## src/rtl/sccb_pkg.sv

```systemverilog
// Shared types and constants for the SCCB responder: FSM states, one-hot line
// events and the ACK level.
package sccb_pkg;

  typedef enum logic [3:0] {
    ST_IDLE,
    ST_DEV_ADDR,
    ST_DEV_ACK,
    ST_SUB_ADDR,
    ST_SUB_ACK,
    ST_WR_DATA,
    ST_WR_ACK,
    ST_RD_DATA,
    ST_RD_ACK,
    ST_WAIT_STOP
  } sccb_state_t;

  typedef enum logic [3:0] {
    EV_NONE  = 4'b0000,
    EV_START = 4'b0001,
    EV_STOP  = 4'b0010,
    EV_RISE  = 4'b0100,
    EV_FALL  = 4'b1000
  } sccb_event_t;

  localparam logic ACK_LEVEL = 1'b0;

endpackage

```

## src/rtl/sccb_line_filter.sv

```systemverilog
// SIOC/SIOD conditioning: 2-flop synchronizer, FILTER_LEN-sample glitch filter
// and a single one-hot bus event per clock derived from the filtered lines.
module sccb_line_filter
  import sccb_pkg::*;
#(
  parameter int unsigned FILTER_LEN = 3
) (
  input  logic        clk,
  input  logic        rst,
  input  logic        sioc_in,
  input  logic        siod_in,
  output logic        siod_filt,
  output sccb_event_t ev
);

  localparam logic [3:0] LAST = 4'(FILTER_LEN - 1);

  // Index 0 = SIOC, index 1 = SIOD.
  logic [1:0] w_raw;
  logic [1:0] r_sync0;
  logic [1:0] r_sync1;
  logic [1:0] r_filt;
  logic [1:0] r_prev;
  logic [3:0] r_cnt [2];

  assign w_raw = {siod_in, sioc_in};

  always_ff @(posedge clk) begin
    if (rst) begin
      r_sync0 <= '1;
      r_sync1 <= '1;
      r_filt  <= '1;
      r_prev  <= '1;
      for (int unsigned i = 0; i < 2; i++) r_cnt[i] <= '0;
    end else begin
      r_sync0 <= w_raw;
      r_sync1 <= r_sync0;
      r_prev  <= r_filt;
      for (int unsigned i = 0; i < 2; i++) begin
        if (r_sync1[i] == r_filt[i]) begin
          r_cnt[i] <= '0;
        end else if (r_cnt[i] == LAST) begin
          r_filt[i] <= r_sync1[i];
          r_cnt[i]  <= '0;
        end else begin
          r_cnt[i] <= r_cnt[i] + 4'd1;
        end
      end
    end
  end

  // SIOD transitions with SIOC high win over a coincident SIOC edge.
  always_comb begin
    ev = EV_NONE;
    if (r_filt[0] && r_prev[1] && !r_filt[1])
      ev = EV_START;
    else if (r_filt[0] && !r_prev[1] && r_filt[1])
      ev = EV_STOP;
    else if (!r_prev[0] && r_filt[0])
      ev = EV_RISE;
    else if (r_prev[0] && !r_filt[0])
      ev = EV_FALL;
  end

  assign siod_filt = r_filt[1];

endmodule

```

## src/rtl/sccb_responder.sv

```systemverilog
// SCCB target: decodes 3-phase writes and 2-phase reads into an 8-bit register
// port. Define SCCB_AUTOINC_EN for burst writes/reads with pointer autoincrement.
module sccb_responder
  import sccb_pkg::*;
#(
  parameter logic [7:0]  DEV_ADDR   = 8'h42,
  parameter int unsigned FILTER_LEN = 3
) (
  input  logic       clk,
  input  logic       rst,
  input  logic       sioc_in,
  input  logic       siod_in,
  output logic       siod_drive_low,
  output logic [7:0] reg_addr,
  output logic [7:0] reg_wdata,
  output logic       reg_we,
  input  logic [7:0] reg_rdata,
  output logic       busy
);

  localparam logic ACK_DRIVE = !ACK_LEVEL;

  logic        w_siod;
  sccb_event_t w_ev;
  logic [7:0]  w_byte;

  sccb_state_t r_state;
  logic [3:0]  r_bitcnt;
  logic [7:0]  r_shift;
  logic        r_rw;
  logic        r_drive;
  logic [7:0]  r_reg_addr;
  logic [7:0]  r_reg_wdata;
  logic        r_reg_we;
  logic        r_busy;
`ifdef SCCB_AUTOINC_EN
  logic        r_nack;
`endif

  sccb_line_filter #(.FILTER_LEN(FILTER_LEN)) u_filter (
    .clk       (clk),
    .rst       (rst),
    .sioc_in   (sioc_in),
    .siod_in   (siod_in),
    .siod_filt (w_siod),
    .ev        (w_ev)
  );

  assign w_byte = {r_shift[6:0], w_siod};

  always_ff @(posedge clk) begin
    if (rst) begin
      r_state     <= ST_IDLE;
      r_bitcnt    <= '0;
      r_shift     <= '0;
      r_rw        <= 1'b0;
      r_drive     <= 1'b0;
      r_reg_addr  <= '0;
      r_reg_wdata <= '0;
      r_reg_we    <= 1'b0;
      r_busy      <= 1'b0;
`ifdef SCCB_AUTOINC_EN
      r_nack      <= 1'b1;
`endif
    end else begin
      r_reg_we <= 1'b0;
      if (w_ev == EV_STOP) begin
        r_state  <= ST_IDLE;
        r_drive  <= 1'b0;
        r_busy   <= 1'b0;
        r_bitcnt <= '0;
      end else if (w_ev == EV_START) begin
        r_state  <= ST_DEV_ADDR;
        r_drive  <= 1'b0;
        r_bitcnt <= '0;
      end else begin
        case (r_state)
          // The three master-to-responder byte phases share one shifter.
          ST_DEV_ADDR, ST_SUB_ADDR, ST_WR_DATA: begin
            if (w_ev == EV_RISE && r_bitcnt != 4'd8) begin
              r_shift  <= w_byte;
              r_bitcnt <= r_bitcnt + 4'd1;
              if (r_bitcnt == 4'd7) begin
                if (r_state == ST_SUB_ADDR) r_reg_addr <= w_byte;
                if (r_state == ST_WR_DATA) begin
                  r_reg_wdata <= w_byte;
                  r_reg_we    <= 1'b1;
                end
              end
            end else if (w_ev == EV_FALL && r_bitcnt == 4'd8) begin
              r_bitcnt <= '0;
              if (r_state == ST_DEV_ADDR) begin
                if (r_shift[7:1] == DEV_ADDR[7:1]) begin
                  r_state <= ST_DEV_ACK;
                  r_drive <= ACK_DRIVE;
                  r_busy  <= 1'b1;
                  r_rw    <= r_shift[0];
                end else begin
                  r_state <= ST_WAIT_STOP;
                end
              end else begin
                r_state <= (r_state == ST_SUB_ADDR) ? ST_SUB_ACK : ST_WR_ACK;
                r_drive <= ACK_DRIVE;
              end
            end
          end
          ST_DEV_ACK: begin
            if (w_ev == EV_FALL) begin
              r_bitcnt <= '0;
              if (r_rw) begin
                r_state <= ST_RD_DATA;
                r_shift <= reg_rdata;
                r_drive <= ~reg_rdata[7];
              end else begin
                r_state <= ST_SUB_ADDR;
                r_drive <= 1'b0;
              end
            end
          end
          ST_SUB_ACK: begin
            if (w_ev == EV_FALL) begin
              r_state <= ST_WR_DATA;
              r_drive <= 1'b0;
            end
          end
          ST_WR_ACK: begin
            if (w_ev == EV_FALL) begin
              r_drive <= 1'b0;
`ifdef SCCB_AUTOINC_EN
              r_state    <= ST_WR_DATA;
              r_bitcnt   <= '0;
              r_reg_addr <= r_reg_addr + 8'd1;
`else
              r_state <= ST_WAIT_STOP;
`endif
            end
          end
          ST_RD_DATA: begin
            if (w_ev == EV_RISE && r_bitcnt != 4'd8) begin
              r_bitcnt <= r_bitcnt + 4'd1;
            end else if (w_ev == EV_FALL) begin
              if (r_bitcnt == 4'd8) begin
                r_state  <= ST_RD_ACK;
                r_drive  <= 1'b0;
                r_bitcnt <= '0;
              end else begin
                r_shift <= {r_shift[6:0], 1'b0};
                r_drive <= ~r_shift[6];
              end
            end
          end
          ST_RD_ACK: begin
`ifdef SCCB_AUTOINC_EN
            // Pointer moves at the ACK rise so reg_rdata has settled by the FALL.
            if (w_ev == EV_RISE) begin
              r_nack <= w_siod;
              if (w_siod == ACK_LEVEL) r_reg_addr <= r_reg_addr + 8'd1;
            end else if (w_ev == EV_FALL) begin
              if (r_nack != ACK_LEVEL) begin
                r_state <= ST_WAIT_STOP;
              end else begin
                r_state  <= ST_RD_DATA;
                r_shift  <= reg_rdata;
                r_drive  <= ~reg_rdata[7];
                r_bitcnt <= '0;
              end
            end
`else
            if (w_ev == EV_FALL) r_state <= ST_WAIT_STOP;
`endif
          end
          default: ;
        endcase
      end
    end
  end

  assign siod_drive_low = r_drive;
  assign reg_addr       = r_reg_addr;
  assign reg_wdata      = r_reg_wdata;
  assign reg_we         = r_reg_we;
  assign busy           = r_busy;

endmodule

```

## config.mk

```make
export PLATFORM = ihp-sg13g2
export DESIGN_NAME = sccb_responder
export DESIGN_NICKNAME = d
export VERILOG_FILES = /design/src/rtl/sccb_pkg.sv /design/src/rtl/sccb_line_filter.sv /design/src/rtl/sccb_responder.sv
export SDC_FILE = /design/constraint.sdc
export NUM_CORES = 1
export LEC_CHECK = 0
export BUFFER_PORTS_ARGS = -buffer_cell sg13g2_buf_2
export CORE_AREA = 20 20 115 118
export DETAILED_ROUTE_END_ITERATION = 10
export DIE_AREA = 0 0 135 138
export MAX_ROUTING_LAYER = Metal4
export PLACE_DENSITY = 0.89
export SLEW_MARGIN = 20
export SYNTH_ARGS = -nofsm -noshare
export SYNTH_HDL_FRONTEND = slang
export SYNTH_HIERARCHICAL = 1
export SYNTH_SLANG_ARGS = --single-unit
```

## constraint.sdc

```tcl
create_clock -name clk -period 1.6 [get_ports clk]
set_input_delay 0.32 -clock clk [delete_from_list [all_inputs] [get_ports clk]]
set_output_delay 0.32 -clock clk [all_outputs]
set_load 0.005 [all_outputs]
```

==> flow_metrics.env, run 1 <==
export IMPL_outcome="finished, final reports clean"
export IMPL_min_to="u_filter/r_sync0[0]$_SDFF_PP1_"
export IMPL_die_area_sq_um=18600
export IMPL_num_vias=2292
export IMPL_critical_path_class="reg -> reg"
export IMPL_path_max_fanout=5
export IMPL_core_area_sq_um=8940
export IMPL_syn_area_sq_um=5140
export IMPL_regToRegSetupSlack_ps=150
export IMPL_cts_htree_levels=3
export IMPL_stdcell_area_sq_um=5960
export IMPL_die_x_microns=135
export IMPL_cts_tree="done"
export IMPL_dp_hpwl_microns=7260
export IMPL_hold_violations=0
export IMPL_antenna_found_initial=0
export IMPL_multi_input_area_sq_um=2410
export IMPL_max_cap_violations=0
export IMPL_metal4WireLength_microns=500
export IMPL_cp_depth=8
export IMPL_synth_ff_type="dfrbpq_1"
export IMPL_tightestPinTransition_ps=286
export IMPL_crit_chain="inv_1, nor3_2, nor2b_2, and2_1, nand3_1, buf_1, mux2_1, and2_1"
export IMPL_irDropWorstVdd_mv=4.78
export IMPL_crit_top_cell="and2_1"
export IMPL_grt_usage_pct=9.48
export IMPL_yosysTopAreaCell="dfrbpq_1"
export IMPL_placed_cells=383
export IMPL_antenna_cells=0
export IMPL_critical_path_max_stage_delay_ps=240
export IMPL_power_clock_fraction_pct=21.5
export IMPL_setup_viol_count_final=0
export IMPL_cts_buffer_depth=2
export IMPL_cp_arrival_ps=1560
export IMPL_drc=0
export IMPL_cts_setup_buffers=0
export IMPL_relSlewSlack_pct=88.6
export IMPL_dieHeight_microns=138
export IMPL_r2r_start="u_filter/r_filt[0]$_SDFFE_PP1P_"
export IMPL_clkSinkCount=52
export IMPL_final_nets=406
export IMPL_finalSetupTns_ps=0
export IMPL_ff2ff_path_depth=8
export IMPL_metal2Wirelength_microns=4990
export IMPL_max_freq_mhz=688
export IMPL_gp_congestion=0.599
export IMPL_layout_drive_gt1_share_pct=13.4
export IMPL_rsz0062_at_grt="no"
export IMPL_synth_top_cell_area_share_pct=49.5
export IMPL_cts_made_buffers=9
export IMPL_first_pass_iters=4
export IMPL_netlist_instances=297
export IMPL_final_max_slew_viol_count=0
export IMPL_switching_share_pct=13.7
export IMPL_row_count=25
export IMPL_syn_area_per_cell_sq_um=17.3
export IMPL_wl_metal3_microns=3630
export IMPL_taps=0
export IMPL_synth_area_leaders="dfrbpq_1 50%, mux2_1 9.9%, nor3_1 4.8%"
export IMPL_skew_ps=10.5
export IMPL_first_global_vias=2347
export IMPL_crit_buf_inv=2
export IMPL_grt_max_degree=9
export IMPL_whs_path_depth=2
export IMPL_cp_top_family="simple AND/OR/NAND/NOR gates"
export IMPL_ys_types=35
export IMPL_timing_rr_end="reg_wdata[4]$_SDFFE_PP0P_"
export IMPL_clkTransAtPathRegs_ps=50
export IMPL_fillers=453
export IMPL_ios=31
export IMPL_start_kind="register"
export IMPL_fin_crit_ps=1450
export IMPL_min_path_type="in -> reg"
export IMPL_numPortBuffers=30
export IMPL_cts_root_buf="buf_4"
export IMPL_powerDensity_nw_per_um2=382
export IMPL_leakage_nw=211
export IMPL_hp_start="sioc_in"
export IMPL_ant_nets=0
export IMPL_post_route_period_util_pct=90.8
export IMPL_yosysSeqAreaShare_pct=49.5
export IMPL_seqCellArea_sq_um=2550
export IMPL_overflow=0
export IMPL_seqPwrFrac_pct=76.3
export IMPL_ys_warn_count=4
export IMPL_p_comb_share_pct=2.3
export IMPL_avgRoutedWirePerCell_microns=23.0
export IMPL_initial_core_util_pct=57.5
export IMPL_end_kind="register"
export IMPL_avgViaCountPerCell=5.79
export IMPL_instances_no_fill=396
export IMPL_ys_ff_latch=52
export IMPL_drt_total_wl_microns=9120
export IMPL_drv_fanout=0
export IMPL_crit_required_ps=1710
export IMPL_grt_pass1_wl_microns=14500
export IMPL_drt_iter0_markers=146
export IMPL_area_delta_synth_final_pct=15.9
export IMPL_slowest_stage="dfrbpq_1"
export IMPL_p_sw_uw=312
export IMPL_clk_latency_ps=230
export IMPL_placed_area_sq_um=5780
export IMPL_internal_power_mw=1.97
[what timing repair did]
item                                    CTS  global route
endpoints found under the hold margin     0             0
hold buffers                              0             0
endpoints found under the setup margin    0            15
resized for setup                         0             5
[cell families (layout without fill, tap and decap cells)]
| kind of cell | Yosys count | after routing | share of synthesized area, % |
|---|---|---|---|
| other | 2 | 52 | 0.282 |
| and+or+nand+nor | 135 | 135 | 24.8 |
| muxes | 28 | 28 | 9.88 |
| DFF | 52 | 52 | 49.5 |
| AOI/OAI and AO/OA | 46 | 46 | 8.75 |
| xor gates and xnor gates | 10 | 10 | 2.82 |
| buffers and inverters | 24 | 73 | 3.88 |
[cell usage after synthesis (2+ instances only)]
master,count
tiehi,2
a21oi_1,23
nor2_1,14
nand2_1,8
nor4_1,2
inv_1,11
dfrbpq_1,52
nor4_2,2
and2_1,22
nand2b_1,8
xor2_1,8
xnor2_1,2
nor3_1,27
and4_1,3
nand3_1,11
a21o_1,4
mux2_1,28
buf_2,2
and3_1,3
or2_1,11
o21ai_1,15
a221oi_1,3
buf_4,3
nand4_1,3
buf_1,5
nor2b_1,15
nor3_2,2
[cell usage in the layout, fill, tap and decap left out, drive strengths merged]
| cell | n |
|---|---|
| a21o | 4 |
| a21oi | 23 |
| a221oi | 3 |
| a22oi | 1 |
| and2 | 22 |
| and3 | 3 |
| and4 | 3 |
| buf | 56 |
| dfrbpq | 52 |
| inv | 17 |
| mux2 | 28 |
| nand2 | 8 |
| nand2b | 9 |
| nand3 | 11 |
| nand3b | 1 |
| nand4 | 3 |
| nor2 | 14 |
| nor2b | 16 |
| nor3 | 29 |
| nor4 | 4 |
| o21ai | 15 |
| or2 | 11 |
| or3 | 1 |
| tiehi | 52 |
| xnor2 | 2 |
| xor2 | 8 |
[per-stage QoR]
step / util (%) / setup WS [ps] / hold slack (ps) / power (mW)
floorplan: - / 289 / 266 / 1.79
global placement: 64.7 / 223 / 270 / 1.81
detailed placement: 64.7 / 91.2 / 276 / 1.81
CTS: 66.4 / 63.6 / 247 / 2.29
global route: 66.7 / 38.3 / 236 / 2.34
finish: 66.7 / 147 / 261 / 2.28
[registers in the layout, summed over array words and instances, names as in the netlist]
signal,cells
u_filter/r_prev,2
r_state,4
r_shift,8
u_filter/r_cnt,8
u_filter/r_sync0,2
siod_drive_low,1
reg_we,1
reg_addr,8
reg_wdata,8
u_filter/r_filt,2
r_bitcnt,4
r_rw,1
busy,1
u_filter/r_sync1,2
[metal layers]
layer,global-route usage (%),vias up,share of wire (%)
Metal1,-,1217,-
Metal2,18.3,989,55
Metal3,9.97,86,40
Metal5,-,-,0
Metal4,0,0,5.5
[worst max-delay path by stage]
| stage | from | end | slack, ps |
|---|---|---|---|
| 2_1_floorplan | u_filter/r_filt[1]$_SDFFE_PP1P_ | reg_addr[0]$_SDFFE_PP0P_ | 290 |
| 3_3_place_gp | u_filter/r_filt[0]$_SDFFE_PP1P_ | reg_wdata[5]$_SDFFE_PP0P_ | 220 |
| 3_5_place_dp | u_filter/r_filt[0]$_SDFFE_PP1P_ | reg_wdata[1]$_SDFFE_PP0P_ | 90 |
| 4_1_cts | u_filter/r_filt[0]$_SDFFE_PP1P_ | reg_wdata[4]$_SDFFE_PP0P_ | 60 |
| 5_1_grt | u_filter/r_filt[0]$_SDFFE_PP1P_ | reg_wdata[4]$_SDFFE_PP0P_ | 40 |
| 6_report | u_filter/r_filt[0]$_SDFFE_PP1P_ | reg_wdata[4]$_SDFFE_PP0P_ | 150 |
[power by group through the flow]
stage          registers, mW  logic, mW  clock network (mW)
5_1_grt                 1.74     0.0593               0.547
3_5_place_dp            1.76     0.0493                   0
2_1_floorplan           1.76     0.0314                   0
6_report                1.74     0.0521               0.489
4_1_cts                 1.74     0.0495               0.503
3_3_place_gp            1.76     0.0481                   0
[cell type report]
| cell class | count | area share [%] |
|---|---|---|
| Clock buffer | 9 | 2.19 |
| Clock inverter | 4 | 0.365 |
| Inverter | 13 | 1.31 |
| Multi-Input combinational cell | 219 | 40.4 |
| Sequential cell | 52 | 42.7 |
| Tie cell | 52 | 6.33 |
| Timing Repair Buffer | 47 | 6.66 |
Power figures use the tool's default switching activity.
==> inputs of run 2 (changes only) <==
Settings changed: PLACE_DENSITY 0.89 to 0.88, SETUP_SLACK_MARGIN from default to 0.3, SYNTH_HIERARCHICAL 1 to default.
==> flow_metrics.env, run 2 <==
export IMPL_outcome="finished, final reports clean"
export IMPL_placed_cells=378
export IMPL_end_kind="register"
export IMPL_ant_nets=0
export IMPL_finalSetupTns_ps=0
export IMPL_cts_buffer_depth=2
export IMPL_synth_top_cell_area_share_pct=50.4
export IMPL_netlist_instances=302
export IMPL_avgViaCountPerCell=5.80
export IMPL_first_global_vias=2341
export IMPL_clkTransAtPathRegs_ps=50
export IMPL_crit_buf_inv=2
export IMPL_ys_warn_count=1
export IMPL_row_count=25
export IMPL_tightestPinTransition_ps=278
export IMPL_drt_total_wl_microns=9040
export IMPL_core_area_sq_um=8940
export IMPL_relSlewSlack_pct=88.9
export IMPL_die_x_microns=135
export IMPL_metal2Wirelength_microns=4870
export IMPL_ios=31
export IMPL_antenna_found_initial=0
export IMPL_layout_commonest_cell="tiehi"
export IMPL_num_vias=2349
export IMPL_drt_iter0_markers=138
export IMPL_dp_hpwl_microns=6570
export IMPL_antenna_cells=0
export IMPL_regToRegSetupSlack_ps=340
export IMPL_avgRoutedWirePerCell_microns=22.3
export IMPL_cts_root_buf="buf_4"
export IMPL_critical_path_max_stage_delay_ps=270
export IMPL_numPortBuffers=30
export IMPL_fin_crit_ps=1260
export IMPL_wl_metal3_microns=3550
export IMPL_syn_area_per_cell_sq_um=16.7
export IMPL_synth_commonest_cells="52 x dfrbpq_1, 38 x nand2_1, 37 x a21oi_1, 22 x nor2_1, 19 x nor3_1"
export IMPL_syn_area_sq_um=5050
export IMPL_setup_ws_ps=339
export IMPL_skew_ps=6.88
export IMPL_max_freq_mhz=793
export IMPL_leakage_nw=216
export IMPL_yosysTopAreaCell="dfrbpq_1"
export IMPL_final_max_slew_viol_count=0
export IMPL_critical_path_class="reg -> reg"
export IMPL_hold_buffers=0
export IMPL_drc=0
export IMPL_clk_latency_ps=240
export IMPL_yosysSeqAreaShare_pct=50.4
export IMPL_start_kind="register"
export IMPL_gp_congestion=0.597
export IMPL_min_path_type="in -> reg"
export IMPL_first_pass_iters=4
export IMPL_metal4WireLength_microns=612
export IMPL_synth_most_common_cell="dfrbpq_1"
export IMPL_irDropWorstVdd_mv=3.12
export IMPL_clkSinkCount=52
export IMPL_drv_fanout=0
export IMPL_max_cap_violations=0
export IMPL_grt_max_degree=9
export IMPL_rsz0062_at_grt="yes"
export IMPL_crit_required_ps=1720
export IMPL_ys_types=39
export IMPL_instances_no_fill=405
export IMPL_crit_chain="buf_1, nor2b_2, a21oi_1, or4_1, buf_1, nor3_1, nor3_1"
export IMPL_grt_usage_pct=9.25
export IMPL_post_route_period_util_pct=78.8
export IMPL_synth_ff_type="dfrbpq_1"
export IMPL_area_delta_synth_final_pct=16.9
export IMPL_cp_top_family="simple AND/OR/NAND/NOR gates"
export IMPL_cts_htree_levels=3
export IMPL_post_place_ws_ps=262
export IMPL_synth_area_leaders="dfrbpq_1 50%, a21oi_1 6.6%, nand2_1 5.5%"
export IMPL_ys_ff_latch=52
export IMPL_slowest_stage="or4_1"
export IMPL_overflow=0
export IMPL_finalPower_mw=2.30
export IMPL_cts_made_buffers=9
export IMPL_cts_tree="done"
export IMPL_taps=0
export IMPL_dieHeight_microns=138
export IMPL_initial_core_util_pct=56.5
export IMPL_grt_pass1_wl_microns=14000
export IMPL_die_area_sq_um=18600
export IMPL_final_cell_mix="52 x tiehi, 48 x dfrbpq_1, 38 x nand2_1"
export IMPL_hold_violations=0
export IMPL_powerDensity_nw_per_um2=389
export IMPL_final_nets=415
export IMPL_cp_arrival_ps=1380
export IMPL_path_max_fanout=8
export IMPL_setup_viol_count_final=0
export IMPL_layout_drive_gt1_share_pct=17.8
## run 2: final timing paths
path	startpoint	endpoint	cells after the start
setup reg to reg	r_state[2]$_SDFFE_PP0P_	r_shift[4]$_SDFFE_PP0P_	7
hold / removal	rst	r_rw$_SDFFE_PP0P_	2
hold reg to reg	u_filter.r_sync0[0]$_SDFF_PP1_	u_filter.r_sync1[0]$_SDFF_PP1_	1
setup / recovery	r_state[2]$_SDFFE_PP0P_	r_shift[4]$_SDFFE_PP0P_	7
## run 2: through the flow
step	util [%]	area, sq um	hold WS, ps
5_1_grt	66.1	5910	222
6_report	66.1	5910	232
3_3_place_gp	62.3	5570	267
3_5_place_dp	62.3	5570	274
2_1_floorplan	-	5420	266
4_1_cts	65.1	5810	222
## run 2: layout make-up
class / count / area [sq um]
Tie cell: 52 / 377
Clock buffer: 9 / 131
Inverter: 9 / 50.8
Sequential cell: 52 / 2550
Fill cell: 446 / 3030
Timing Repair Buffer: 58 / 515
Clock inverter: 4 / 21.8
Multi-Input combinational cell: 221 / 2260
## run 2: logic make-up (layout without fill, tap and decap cells)
group                  after synthesis  in the layout  synth area share (%)
AND/OR/NAND/NOR                    141            141                  25.4
multiplexers                        11             11                  3.99
AO/OA/AOI/OAI                       59             59                  11.7
flip-flops                          52             52                  50.4
buffers and inverters               28             80                  5.57
XOR/XNOR                            10             10                  2.87
other                                1             52                 0.144
## run 2: repair_timing
action | CTS | global route
pin swaps | 2 | 4
resized for setup | 5 | 11
setup buffers | 6 | 8
endpoints found under the setup margin | 17 | 21
## run 2: per-layer routing
layer / track usage [%] / part of all wire (%)
Metal2: 17.1 / 54
Metal5: - / 0
Metal3: 10.0 / 39
Metal4: 0.395 / 6.8
## run 2: power by group
part           switching [mW]  internal [mW]
clock                   0.277          0.215
combinational          0.0413         0.0221
sequential            0.00489           1.74
total                   0.324           1.97
==> inputs of run 3 (changes only) <==
Settings changed: CORE_AREA 20 20 115 118 to 20 20 119 122, DIE_AREA 0 0 135 138 to 0 0 139 142, PLACE_DENSITY 0.88 to 0.86.
Clock period 1.6 ns to 1 ns, I/O delays scaled along.
==> flow_metrics.env, run 3 (same netlist as run 2, synthesis figures left out) <==
export IMPL_avgRoutedWirePerCell_microns=26.5
export IMPL_rsz0062_at_grt="yes"
export IMPL_post_place_ws_ps=-177
export IMPL_final_cell_mix="102 x buf_1, 52 x tiehi, 42 x buf_2"
export IMPL_drv_fanout=0
export IMPL_hp_start="sioc_in"
export IMPL_setup_ws_ps=-246
export IMPL_avgViaCountPerCell=6.01
export IMPL_critical_path_class="reg -> reg"
export IMPL_ff2ff_path_depth=7
export IMPL_hold_violations=0
export IMPL_clkTransAtPathRegs_ps=60
export IMPL_clk_latency_ps=250
export IMPL_instances_no_fill=506
export IMPL_cts_buffer_depth=2
export IMPL_hold_ws_ps=117
export IMPL_irDropWorstVdd_mv=8.56
export IMPL_path_max_fanout=7
export IMPL_crit_required_ps=1130
export IMPL_max_cap_violations=0
export IMPL_slowest_stage="or4_1"
export IMPL_setup_worst_path_start="u_filter.r_prev[1]$_SDFF_PP1_"
export IMPL_p_comb_share_pct=3.8
export IMPL_max_freq_mhz=803
export IMPL_relSlewSlack_pct=90.6
export IMPL_final_max_slew_viol_count=0
export IMPL_fin_crit_ps=1250
export IMPL_seqPwrFrac_pct=73.2
export IMPL_cts_made_buffers=9
export IMPL_r2r_start="u_filter.r_prev[1]$_SDFF_PP1_"
export IMPL_numPortBuffers=30
export IMPL_setup_viol_count_final=36
export IMPL_cp_top_family="simple AND/OR/NAND/NOR gates"
export IMPL_cp_arrival_ps=1370
export IMPL_whs_path_depth=2
export IMPL_antenna_cells=0
export IMPL_dieHeight_microns=142
export IMPL_regToRegSetupSlack_ps=-250
export IMPL_tightestPinTransition_ps=237
export IMPL_crit_chain="buf_1, xor2_1, and2_2, or4_1, buf_8, nor3_2, nor3_2"
export IMPL_dp_hpwl_microns=8290
export IMPL_core_area_sq_um=9670
export IMPL_internal_power_mw=3.21
export IMPL_grt_pass1_wl_microns=17400
export IMPL_final_nets=513
export IMPL_area_delta_synth_final_pct=43.3
export IMPL_initial_core_util_pct=52.3
export IMPL_num_vias=3041
export IMPL_overflow=0
export IMPL_clkSinkCount=52
export IMPL_crit_top_cell="nor3_2"
export IMPL_taps=0
export IMPL_leakage_nw=208
export IMPL_outcome="complete, but fails checks"
export IMPL_switching_share_pct=15.6
export IMPL_first_pass_iters=4
export IMPL_drc=0
export IMPL_ant_nets=0
export IMPL_gp_congestion=0.611
export IMPL_hold_buffers=0
export IMPL_drt_total_wl_microns=13400
export IMPL_p_sw_uw=594
export IMPL_min_path_type="in -> reg"
export IMPL_cts_htree_levels=3
export IMPL_crit_buf_inv=2
export IMPL_grt_max_degree=9
export IMPL_die_x_microns=139
export IMPL_placed_cells=452
export IMPL_layout_commonest_cell="buf_1"
export IMPL_violations="setup timing"
export IMPL_ios=31
export IMPL_end_kind="register"
export IMPL_grt_usage_pct=10.9
export IMPL_critical_path_max_stage_delay_ps=290
export IMPL_row_count=26
export IMPL_powerDensity_nw_per_um2=526
export IMPL_post_route_period_util_pct=125
export IMPL_antenna_found_initial=0
export IMPL_min_to="u_filter.r_sync0[0]$_SDFF_PP1_"
export IMPL_die_area_sq_um=19700
export IMPL_power_clock_fraction_pct=23.0
export IMPL_layout_drive_gt1_share_pct=35.6
export IMPL_start_kind="register"
export IMPL_timing_rr_end="r_shift[3]$_SDFFE_PP0P_"
export IMPL_skew_ps=9.76
export IMPL_post_route_util_pct=74.9
export IMPL_cts_root_buf="buf_4"
export IMPL_drt_iter0_markers=361
export IMPL_first_global_vias=2767
export IMPL_cts_tree="done"
[run 3: cell types whose count changed in the layout (fill, tap and decap cells not counted), sizes merged]
| cell | previous run | this run |
|---|---|---|
| buf | 67 | 168 |
[run 3: area by class of cell]
class	count	area [sq um]
fill	387	2430
clock inverter	4	21.8
tie	52	377
sequential	52	2590
timing repair buffer	156	1440
inverter	9	52.6
clock buffer	12	152
multi-input combinational	221	2610
[run 3: layer usage]
layer   wire (microns)  up-vias  GRT usage (%)  share of wire, %
Metal1               -     1434              -                 -
Metal2            7040     1372           22.1                52
Metal3            4790      235           10.3                36
Metal4            1590        0          0.533                12
Metal5               0        -              -                 0
[run 3: power groups by stage]
stage / sequential (mW) / clock [mW] / combinational, mW
floorplan: 2.83 / 0 / 0.0757
global placement: 2.83 / 0 / 0.115
detailed placement: 2.83 / 0 / 0.118
CTS: 2.79 / 0.871 / 0.122
global route: 2.78 / 0.958 / 0.156
finish: 2.79 / 0.875 / 0.144
[run 3: what timing repair did]
item	CTS	global route
endpoints found under the setup margin	64	65
pin swaps	24	39
resized for setup	51	43
setup buffers	22	16
[run 3: how the worst max path moves through the flow]
stage,slack [ps],endpoint,cells after the start
floorplan,-60,reg_addr[2]$_SDFFE_PP0P_,8
global placement,-110,reg_addr[2]$_SDFFE_PP0P_,6
CTS,-150,r_shift[0]$_SDFFE_PP0P_,7
detailed placement,-180,reg_wdata[7]$_SDFFE_PP0P_,7
global route,-340,r_shift[2]$_SDFFE_PP0P_,7
finish,-250,r_shift[3]$_SDFFE_PP0P_,7
[run 3: through the flow]
stage / setup TNS (ps) / cell area (sq um) / power, mW
floorplan: -1070 / 5580 / 2.90
global placement: -2560 / 6360 / 2.94
detailed placement: -4480 / 6360 / 2.95
CTS: -4150 / 6920 / 3.78
global route: -8960 / 7240 / 3.90
finish: -6680 / 7240 / 3.81
